[src/rtl/out_pkg.sv]
// rtl/out_pkg.sv - shared widths, state encoding and pointer helper for the display-port arbiter
package out_pkg;

  localparam int OUT_VAL_W = 16;
  localparam int OUT_SEL_W = 4;
  localparam int MAX_REQ   = 8;

  typedef enum logic {
    ST_IDLE,
    ST_GAP
  } state_e;

  // Next round-robin start position after index p, wrapping at n.
  function automatic logic [2:0] ptr_inc(input logic [2:0] p, input int n);
    return (int'(p) == n - 1) ? 3'd0 : p + 3'd1;
  endfunction

endpackage

[src/rtl/rr_pick.sv]
// rtl/rr_pick.sv - combinational round-robin priority encoder over the full flags
module rr_pick #(
  parameter int NREQ = 4
) (
  input  logic [NREQ-1:0] full,
  input  logic [2:0]      rr_ptr,
  output logic            any,
  output logic [2:0]      winner
);

  // First pass looks at or after rr_ptr; the second pass only matters when
  // every full index lies below rr_ptr, which is the wrap-around case.
  always_comb begin
    any    = 1'b0;
    winner = 3'd0;
    for (int i = 0; i < NREQ; i++) begin
      if (!any && full[i] && (3'(i) >= rr_ptr)) begin
        any    = 1'b1;
        winner = 3'(i);
      end
    end
    for (int i = 0; i < NREQ; i++) begin
      if (!any && full[i]) begin
        any    = 1'b1;
        winner = 3'(i);
      end
    end
  end

endmodule

[src/rtl/out_arbiter.sv]
// rtl/out_arbiter.sv - round-robin arbiter sharing the 7-segment display write port among requesters
module out_arbiter
  import out_pkg::*;
#(
  parameter int NREQ = 4,
  parameter int GAP  = 0
) (
  input  logic                      clock,
  input  logic                      reset_n,
  input  logic [NREQ-1:0]           req_valid,
  output logic [NREQ-1:0]           req_ready,
  input  logic [OUT_VAL_W*NREQ-1:0] req_val,
  input  logic [OUT_SEL_W*NREQ-1:0] req_sel,
  output logic [OUT_VAL_W-1:0]      outval1,
  output logic [OUT_SEL_W-1:0]      outsel,
  output logic                      outdisplay,
  output logic [2:0]                grant_id,
  output logic                      busy
);

  logic [NREQ-1:0]      full_q, full_d;
  logic [OUT_VAL_W-1:0] val_q [NREQ];
  logic [OUT_VAL_W-1:0] val_d [NREQ];
  logic [OUT_SEL_W-1:0] sel_q [NREQ];
  logic [OUT_SEL_W-1:0] sel_d [NREQ];
  logic [2:0]           rr_ptr_q, rr_ptr_d;
  state_e               state_q, state_d;
  logic [3:0]           gap_cnt_q, gap_cnt_d;
  logic [OUT_VAL_W-1:0] outval1_q, outval1_d;
  logic [OUT_SEL_W-1:0] outsel_q, outsel_d;
  logic                 outdisplay_q, outdisplay_d;
  logic [2:0]           grant_id_q, grant_id_d;

  logic                 pick_any;
  logic [2:0]           pick_winner;

  rr_pick #(.NREQ(NREQ)) u_rr_pick (
    .full   (full_q),
    .rr_ptr (rr_ptr_q),
    .any    (pick_any),
    .winner (pick_winner)
  );

  always_comb begin
    full_d       = full_q;
    val_d        = val_q;
    sel_d        = sel_q;
    rr_ptr_d     = rr_ptr_q;
    state_d      = state_q;
    gap_cnt_d    = gap_cnt_q;
    outval1_d    = outval1_q;
    outsel_d     = outsel_q;
    grant_id_d   = grant_id_q;
    outdisplay_d = 1'b0;

    // Accepts only touch empty buffers and grants only touch full ones, so
    // the two updates below never collide on the same index.
    for (int i = 0; i < NREQ; i++) begin
      if (req_valid[i] && !full_q[i]) begin
        full_d[i] = 1'b1;
        val_d[i]  = req_val[OUT_VAL_W*i +: OUT_VAL_W];
        sel_d[i]  = req_sel[OUT_SEL_W*i +: OUT_SEL_W];
      end
    end

    case (state_q)
      ST_IDLE: begin
        if (pick_any) begin
          for (int i = 0; i < NREQ; i++) begin
            if (3'(i) == pick_winner) begin
              outval1_d = val_q[i];
              outsel_d  = sel_q[i];
              full_d[i] = 1'b0;
            end
          end
          grant_id_d   = pick_winner;
          outdisplay_d = 1'b1;
          rr_ptr_d     = ptr_inc(pick_winner, NREQ);
          if (GAP > 0) begin
            state_d   = ST_GAP;
            gap_cnt_d = 4'(GAP);
          end
        end
      end
      ST_GAP: begin
        gap_cnt_d = gap_cnt_q - 4'd1;
        if (gap_cnt_q <= 4'd1) begin
          state_d   = ST_IDLE;
          gap_cnt_d = 4'd0;
        end
      end
      default: begin
        state_d   = ST_IDLE;
        gap_cnt_d = 4'd0;
      end
    endcase
  end

  always_ff @(posedge clock or negedge reset_n) begin
    if (!reset_n) begin
      full_q       <= '0;
      rr_ptr_q     <= 3'd0;
      state_q      <= ST_IDLE;
      gap_cnt_q    <= 4'd0;
      outval1_q    <= '0;
      outsel_q     <= '0;
      outdisplay_q <= 1'b0;
      grant_id_q   <= 3'd0;
      for (int i = 0; i < NREQ; i++) begin
        val_q[i] <= '0;
        sel_q[i] <= '0;
      end
    end else begin
      full_q       <= full_d;
      val_q        <= val_d;
      sel_q        <= sel_d;
      rr_ptr_q     <= rr_ptr_d;
      state_q      <= state_d;
      gap_cnt_q    <= gap_cnt_d;
      outval1_q    <= outval1_d;
      outsel_q     <= outsel_d;
      outdisplay_q <= outdisplay_d;
      grant_id_q   <= grant_id_d;
    end
  end

  assign req_ready  = ~full_q;
  assign outval1    = outval1_q;
  assign outsel     = outsel_q;
  assign outdisplay = outdisplay_q;
  assign grant_id   = grant_id_q;
  assign busy       = (|full_q) || (state_q != ST_IDLE);

endmodule

[config.mk]
export PLATFORM = ihp-sg13g2
export DESIGN_NAME = out_arbiter
export DESIGN_NICKNAME = d
export VERILOG_FILES = /design/src/rtl/out_pkg.sv /design/src/rtl/rr_pick.sv /design/src/rtl/out_arbiter.sv
export SDC_FILE = /design/constraint.sdc
export NUM_CORES = 1
export LEC_CHECK = 0
export ABC_AREA = 1
export BUFFER_PORTS_ARGS = -buffer_cell sg13g2_buf_4
export CORE_ASPECT_RATIO = 2
export CORE_MARGIN = 24
export CORE_UTILIZATION = 35
export CTS_CLUSTER_DIAMETER = 30
export DETAILED_ROUTE_END_ITERATION = 7
export PLACE_DENSITY_LB_ADDON = 0.08
export SYNTH_ARGS = -nofsm -noshare
export SYNTH_HDL_FRONTEND = slang
export SYNTH_SLANG_ARGS = --single-unit
[constraint.sdc]
create_clock -name clock -period 1.7 [get_ports clock]
set_input_delay 0.34 -clock clock [delete_from_list [all_inputs] [get_ports clock]]
set_output_delay 0.34 -clock clock [all_outputs]
set_load 0.02 [all_outputs]
### After elaboration in Yosys (flattened, before gate mapping)

Cells that the tools add are included.

* flip-flop bits (word level): 116
* bits in latches: 0
* bits in writable memories: 0
* ROM bits: 0
* input port bits: 86
* memories kept: 0

* add/sub/neg operators: 2
* $mul: 0
* divide/modulo/power cells: 0
* order comparisons: 5
* eq/ne operators: 4
* shift operators: 0
* muxes and demuxes: 39
* bitwise operators: 2
* reduce and logical (&&, ||, !) cells: 32

Operator list (count)
* $mux W16: 4
* $mux W4: 7
* $mux W1: 21
* $logic_and A1 B1 Y1: 15
* $mux W2: 6
* $logic_not A1 Y1: 11
* $eq A2 B3 Y1 const A: 2
* $ge A1 B3 Y1 const A: 2
* $ge A2 B3 Y1 const A: 2
* $le A4 B1 Y1 const B: 1
* $not A4 Y4: 1
* $reduce_bool A4 Y1: 1
* $reduce_or A4 Y1: 1
* $sub A4 B1 Y4 const B: 1
* $add A3 B1 Y3 const B: 1
* $eq A1 B3 Y1 const A: 1
* $eq A3 B3 Y1 const B: 1
* $logic_not A3 Y1: 1
* $mux W3: 1
* $reduce_and A3 Y1: 1
* $reduce_and A2 Y1: 1
* $logic_or A1 B1 Y1: 1
* $not A1 Y1: 1

### Logic depth before layout (Yosys ltp)

Gate-level depths: netlist of the first run.

* depth after elaboration: 32
* mapped depth: 14
* mapped depth without buffers: 13

### Hierarchy

Synthesis of the first run repeated with hierarchy kept, for this count alone.

* cell total of the unflattened synthesis: 618
* area total of the unflattened synthesis: 9813.9 um^2

By module, submodules not included
* out_arbiter: times used 1, cells an instance 592, area each 9587.1 um^2
* rr_pick: times used 1, cells an instance 26, area each 226.8 um^2

### Worst setup path after synthesis of the first run

No wires, ideal clock.

* path type: reg2reg
* start: register full_q[1]
* end: register outsel_q[2], in the netlist outsel[2]
* setup time: 0.118 ns
* data arrival time: 1.063 ns
* slack: 0.520 ns
* stages on the path, launching flop included: 15
* period minus slack after synthesis: 1.180 ns
* cells stage by stage: dfrbpq_1 > buf_16 > inv_8 > nand2_2 > nand2_2 > and3_1 > buf_1 > a21oi_2 > inv_2 > nor2_2 > buf_8 > nand2_2 > nand2_2 > nor2b_2 > nor2b_2

* cells in the longest elaborated chain, start to end: 27
* elaborated cells between the ends (all ways): 39
* those cells by class: eq/ne (3); mux (17); reduce/logical (19)

Ends and longest elaborated chain
* from (decl): line out_arbiter.sv:21 `logic [NREQ-1:0] full_q, full_d;`
* from (signal assigned): line out_arbiter.sv:114 `full_q <= full_d;`
* $logic_and A1 B1 Y1 (2 in a row): line rr_pick.sv:17 `if (!any && full[i] && (3'(i) >= rr_ptr)) begin`
* $mux W1: line rr_pick.sv:17
* $logic_not A1 Y1: line rr_pick.sv:17
* $logic_and A1 B1 Y1 (2 in a row): line rr_pick.sv:17
* $mux W1: line rr_pick.sv:17
* $logic_not A1 Y1: line rr_pick.sv:17
* $logic_and A1 B1 Y1 (2 in a row): line rr_pick.sv:17
* $mux W1: line rr_pick.sv:17
* [6 not listed]
* $logic_not A1 Y1: line rr_pick.sv:23 `if (!any && full[i]) begin`
* $logic_and A1 B1 Y1: line rr_pick.sv:23
* $mux W1: line rr_pick.sv:23
* $logic_not A1 Y1: line rr_pick.sv:23
* $logic_and A1 B1 Y1: line rr_pick.sv:23
* $mux W2: line rr_pick.sv:23
* $eq A1 B3 Y1: line out_arbiter.sv:70 `if (3'(i) == pick_winner) begin`
* $mux W4 (3 in a row): line out_arbiter.sv:70
* to (signal assigned): line out_arbiter.sv:121 `outsel_q <= outsel_d;`
* to (decl): line out_arbiter.sv:30 `logic [OUT_SEL_W-1:0] outsel_q, outsel_d;`

Parallel ways exist; a longest one is shown, timed or not.
A chain may end at the register's enable or synchronous reset.

### Worst setup path in the final report of the first run

* start: register full_q[1]
* end: output port busy

* cells in the longest elaborated chain, start to end: 2

Ends and longest elaborated chain
* $reduce_or A4 Y1: line out_arbiter.sv:132 `assign busy = (|full_q) || (state_q != ST_IDLE);`
* $logic_or A1 B1 Y1: line out_arbiter.sv:132
* to (decl): line out_arbiter.sv:18 `output logic busy`

Every way passes these cells.

==> results.cfg, run 1 <==
[status]
outcome = finished, violations left
violations = fanout limit

[timing]
worstMarginPinSlew_ps = 282
skew_ps = 5.42
timing.hold.ws_ps = 158
report.final.slew_viol_count = 0
drv_fanout = 1
hold_violations = 0
slew_headroom = 0.888
timing.final.crit_share = 0.936
totalNegativeSetupSlack_ps = 0
fin_crit_ps = 1590
worst_slack_ps = 109
max_freq_mhz = 629
rsz0062_at_grt = no
report.final.setup_viol = 0

[drt]
routedWlPerCell_um = 31.7
first_pass_iters = 4
via_count = 4187
ant_nets = 0
drc = 0
via_per_inst = 5.69
drt-total-wl_um = 23300
drt_iter0_markers = 198

[placement]
dp_hpwl_um = 19000
portBuffers = 113
gp_congestion = 0.495
place_area_um2 = 11500
post-place-ws_ps = 155

[worst_setup_path]
worstPathArrival_ps = 1250
cp.required_ps = 1360
critPathCaptureType = output port
path_class = reg -> out
crit_path_frequent_cell = nand2_2
cp-startpoint = full_q[1]
worst-r2r-setup-slack_ps = 150
max_stage_delay_ps = 240
r2r-end = outval1[13]
cp_max_fo = 4
startpoint_type = flip-flop
reg2reg_from = full_q[1]
path_cells = inv_8, nand2_2, nand2_2, nand3_1, nor3_2, nand2_1, buf_4
cp_slowest_cell = dfrbpq_1
ff2ff_path_depth = 12

[clock_tree]
clk_path_buf_depth = 3
cts_tree = done
postCtsSetupRepairBufs = 0
path_clk_slew_ps = 20
clock_latency_ps = 360
cts.hold.buffers_added = 0
cts_sinks = 114
cts_root_buf = buf_8
h-tree-depth = 5
numCtsBuffers = 49
ctsResizeCount = 0

[power_and_ir_drop]
p_sw_w = 0.00366
combPwrFrac = 0.284
p_clk_frac = 0.287
ir_drop_mv = 13.5
finalPower_w = 0.0136
sw_frac_of_total = 0.269
seqPwrFrac = 0.429
p_per_area_nw_per_um2 = 1040
p_int_w = 0.00996
p_leak_nw = 978

[global_routing]
antenna_found_initial = 0
grt_start_max_net_pins = 17
grt_usage = 0.0687
gr-total-overflow = 0
grt_pass1_wl_um = 35200
grt_pass1_vias = 4698

[die]
core_area_um2 = 27100
die_y_um = 283
tap_cells = 0
placementRows = 61
io_pins = 115
start_util = 0.357
die_area_um2 = 46900
die_w_um = 166

[cells_and_area]
final_nets = 810
fin_area_um2 = 13000
layout-drive-gt1-share = 0.300
syn2layout_area_growth_pct = 34.7
num_antenna_cells = 0

[logic_synthesis]
yosysTopAreaCellShare = 0.577
synth_area_leaders = dfrbpq_1 (58%), mux2_1 (9.4%), a21oi_1 (5.3%)
ys_seq_area_frac = 0.577
netlist-cell-type-count = 28
synth_fp_nets = 611
syn-instance-count = 525
yosys_warnings = 1
synth_largest_area_cell = dfrbpq_1
syn_area_um2 = 9680
syn_avg_cell_area_um2 = 18.4
synth-seq-cells = 114

[worst_hold_path]
hold_end = val_q[31]
min_path_cells = 3
hp-start = req_val[47]
holdCritPathClass = in -> reg

[flow_run]
max_cap_viol_count = 0
## per-stage QoR
stage                     cells  utilization
final                       736        0.481
after global routing        736        0.481
after CTS                   736        0.481
after detailed placement    673        0.423
after global placement      673        0.423
after floorplan             525            -
## layout make-up
cell class / count / area, um^2
Multi-Input combinational cell: 328 / 3430
Sequential cell: 114 / 5580
Fill cell: 1590 / 14100
Tie cell: 1 / 7.26
Timing Repair Buffer: 178 / 2130
Clock inverter: 14 / 76.2
Inverter: 52 / 312
Clock buffer: 49 / 1500
## cell usage after synthesis
library cell  count
a21oi_1          57
a21oi_2           1
a22oi_1           4
and3_1            1
buf_1            20
buf_16            1
buf_2             3
buf_4             1
buf_8             5
dfrbpq_1        114
inv_1            48
inv_2             2
inv_8             2
mux2_1           50
nand2_1          61
nand2_2          18
nand2b_1          9
nand2b_2          9
nand3_1          53
nand4_1           1
nor2_1           35
nor2_2            2
nor2b_1           4
nor2b_2          15
nor3_1            2
nor3_2            2
o21ai_1           4
tielo             1
## critical path, delay by kind of cell (launching register included)
family / cells / cell delay [ps]
AND/OR/NAND/NOR: 5 / 510
buffers and inverters: 2 / 140
flip-flops: 1 / 240
## flip-flops by register name, indices dropped and copies added (netlist names)
name / flops
val_q: 64
outval1: 16
sel_q: 16
full_q: 4
gap_cnt_q: 4
outsel: 4
grant_id: 2
rr_ptr_q: 2
outdisplay: 1
state_q: 1
## routing by layer
metal | up-vias | GRT usage | wire length [um]
Metal1 | 2231 | - | -
Metal2 | 1890 | 0.184 | 13400
Metal3 | 64 | 0.0973 | 9320
Metal4 | 2 | 0.00387 | 556
Metal5 | - | 0 | 8
## worst max path at each step
stage | cells after the start | endpoint
2_1_floorplan | 14 | outsel[2]
3_3_place_gp | 12 | outval1[13]
3_5_place_dp | 12 | outval1[13]
4_1_cts | 7 | busy
5_1_grt | 7 | busy
6_report | 7 | busy
## cell usage in the layout, fill, tap and decap left out, types with 18 or more instances in the layout
cell type,count
nor2_1,35
buf_4,114
nand2_2,18
dfrbpq_1,114
nand2_1,61
buf_1,57
mux2_1,50
inv_1,62
buf_8,33
a21oi_1,57
nand3_1,53
## power groups by stage
stage / clock (W) / combinational, W / sequential, W
finish: 0.00391 / 0.00386 / 0.00585
detailed placement: 0 / 0.00390 / 0.00590
global placement: 0 / 0.00385 / 0.00589
CTS: 0.00394 / 0.00393 / 0.00588
global route: 0.00408 / 0.00430 / 0.00596
floorplan: 0 / 0.00252 / 0.00584
## cell families (layout without fill, tap and decap cells)
family / count (synthesis) / after routing / share of synthesized area
other cells: 1 / 1 / 0.000750
simple gates: 212 / 212 / 0.197
flops: 114 / 114 / 0.577
buf+inv: 82 / 293 / 0.0684
mux: 50 / 50 / 0.0937
compound gates: 66 / 66 / 0.0631
Power figures use the tool's default switching activity.
==> run 2, diff against run 1 <==
Settings changed: ABC_AREA 1 to not set, CORE_MARGIN 24 to not set.
==> run 2 against run 1 <==
Net effect:
- the flow still finishes with violations (fanout limit)
- clock power hardly changed
- worst hold slack got worse by 26 ps
- routed wire length is 17% lower
- die area down 14%
- register-to-register slack improved by 190 ps
- synthesized area fell by 2.0%
- global-route usage decreased by 0.15 points
- worst setup slack better by 220 ps
- combinational power fell by 11%
- final area down 0.92%
- critical path depth fell by 4
- critical path type unchanged
==> results.cfg, run 2 <==
[logic_synthesis]
synth.most_common_cell = dfrbpq_1
yosys-top-cells-count = dfrbpq_1 (114), mux2_1 (78), a21oi_1 (39), o21ai_1 (39), inv_1 (28)
syn_area_um2 = 9490
synth_fp_nets = 543
synth_area_leaders = dfrbpq_1 (59%), mux2_1 (15%), a21oi_1 (3.7%)
yosysTopAreaCellShare = 0.589
netlist-cell-type-count = 25
ys_seq_area_frac = 0.589
yosys_warnings = 1
synth_largest_area_cell = dfrbpq_1
synth_top_flop_cell = dfrbpq_1
synth-seq-cells = 114
syn_avg_cell_area_um2 = 20.8
syn-instance-count = 457

[clock_tree]
h-tree-depth = 5
cts.hold.buffers_added = 0
cts_tree = done
clock_latency_ps = 370
postCtsSetupRepairBufs = 0
ctsResizeCount = 0
cts_root_buf = buf_8
numCtsBuffers = 49
path_clk_slew_ps = 20
clk_path_buf_depth = 3
cts_sinks = 114

[worst_setup_path]
path_cells = nor4_1, nand2_1, buf_4
cp_slowest_cell = dfrbpq_1
cp_max_fo = 6
ff2ff_path_depth = 7
worst-r2r-setup-slack_ps = 340
critPathTopFamily = simple AND/OR/NAND/NOR gates
crit_cells = 3
critPathCaptureType = output port
crit_buf_inv = 1
startpoint_type = flip-flop
worstPathArrival_ps = 1030
path_class = reg -> out
cp.required_ps = 1360
max_stage_delay_ps = 220

[drt]
via_count = 3937
first_pass_iters = 4
drt_iter0_markers = 176
drt-total-wl_um = 19400
dr.max_layer_used = Metal4
via_per_inst = 5.94
wl_metal2_um = 9920
ant_nets = 0
dr_wl_metal4_um = 156
routedWlPerCell_um = 29.2
drc = 0
metal3_wirelength_um = 9290

[cells_and_area]
nFillCells = 1526
final_common_cell = buf_4
largest_register_ffs = 64
num_antenna_cells = 0
syn2layout_area_growth_pct = 36.2
final_nets = 737
regMostFlops = val_q
layout_common_cells = buf_4 (115), dfrbpq_1 (114), mux2_1 (78)
layout-drive-gt1-share = 0.261

[die]
core_area_um2 = 26800
tap_cells = 0
io_pins = 115
die_area_um2 = 40600
placementRows = 61
die_w_um = 151
start_util = 0.354
die_y_um = 268

[placement]
portBuffers = 113
gp_congestion = 0.515
dp_hpwl_um = 15200

[global_routing]
antenna_found_initial = 0
grt_usage = 0.0671
grt_pass1_vias = 4509
grt_start_max_net_pins = 17
gr-total-overflow = 0
grt_pass1_wl_um = 30300

[timing]
worstMarginPinSlew_ps = 409
slew_headroom = 0.837
report.final.setup_viol = 0
hold_violations = 0
report.final.slew_viol_count = 0
timing.hold.ws_ps = 132
rsz0062_at_grt = no
drv_fanout = 1
totalNegativeSetupSlack_ps = 0
timing.final.crit_share = 0.806
skew_ps = 11.9
max_freq_mhz = 730
fin_crit_ps = 1370

[power_and_ir_drop]
p_leak_nw = 972
ir_drop_mv = 21.0
finalPower_w = 0.0132
p_per_area_nw_per_um2 = 1030

[worst_hold_path]
holdCritPathClass = in -> reg
min_path_cells = 3

[flow_run]
max_cap_viol_count = 0

[status]
outcome = finished, violations left
violations = fanout limit
run 2: cell type report:
type	count	area, um^2	area share
sequential	114	5580	0.432
clock buffer	49	1500	0.116
inverter	29	160	0.0124
multi-input combinational	276	3380	0.262
tie	1	7.26	0.000562
clock inverter	14	76.2	0.00590
timing repair buffer	180	2210	0.171
run 2: layer usage:
layer | vias up | global-route usage
Metal1 | 2121 | -
Metal2 | 1783 | 0.160
Metal3 | 33 | 0.114
Metal4 | 0 | 0
Metal5 | - | 0
run 2: metrics by stage:
step / instance area [um^2] / cells / setup slack, ps / utilization
finish: 12900 / 663 / 330 / 0.483
global route: 12900 / 663 / 206 / 0.483
CTS: 12900 / 663 / 311 / 0.483
detailed placement: 11300 / 600 / 371 / 0.424
global placement: 11300 / 600 / 375 / 0.424
floorplan: 9490 / 457 / 614 / -
run 2: final timing paths:
kind | startpoint | end
max | full_q[0] | busy
min | req_sel[0] | sel_q[12]
max reg2reg | full_q[0] | outval1[8]
min reg2reg | grant_id[1] | grant_id[1]
max in group asynchronous | reset_n | val_q[16]
min in group asynchronous | reset_n | val_q[50]
run 2: where the power goes:
group | switching [W] | internal [W]
sequential | 0.000484 | 0.00546
combinational | 0.00167 | 0.00175
clock | 0.00107 | 0.00281
run 2: cell families after synthesis:
logic type | synth area share
multiplexers | 0.149
buffers and inverters | 0.0545
flip-flops | 0.589
AO/OA/AOI/OAI | 0.127
AND/OR/NAND/NOR | 0.0799
other | 0.000765
run 2: tightest hold or removal path, stage by stage:
cell,delay [ps]
buf_4,60
nand2_1,30
o21ai_1,40
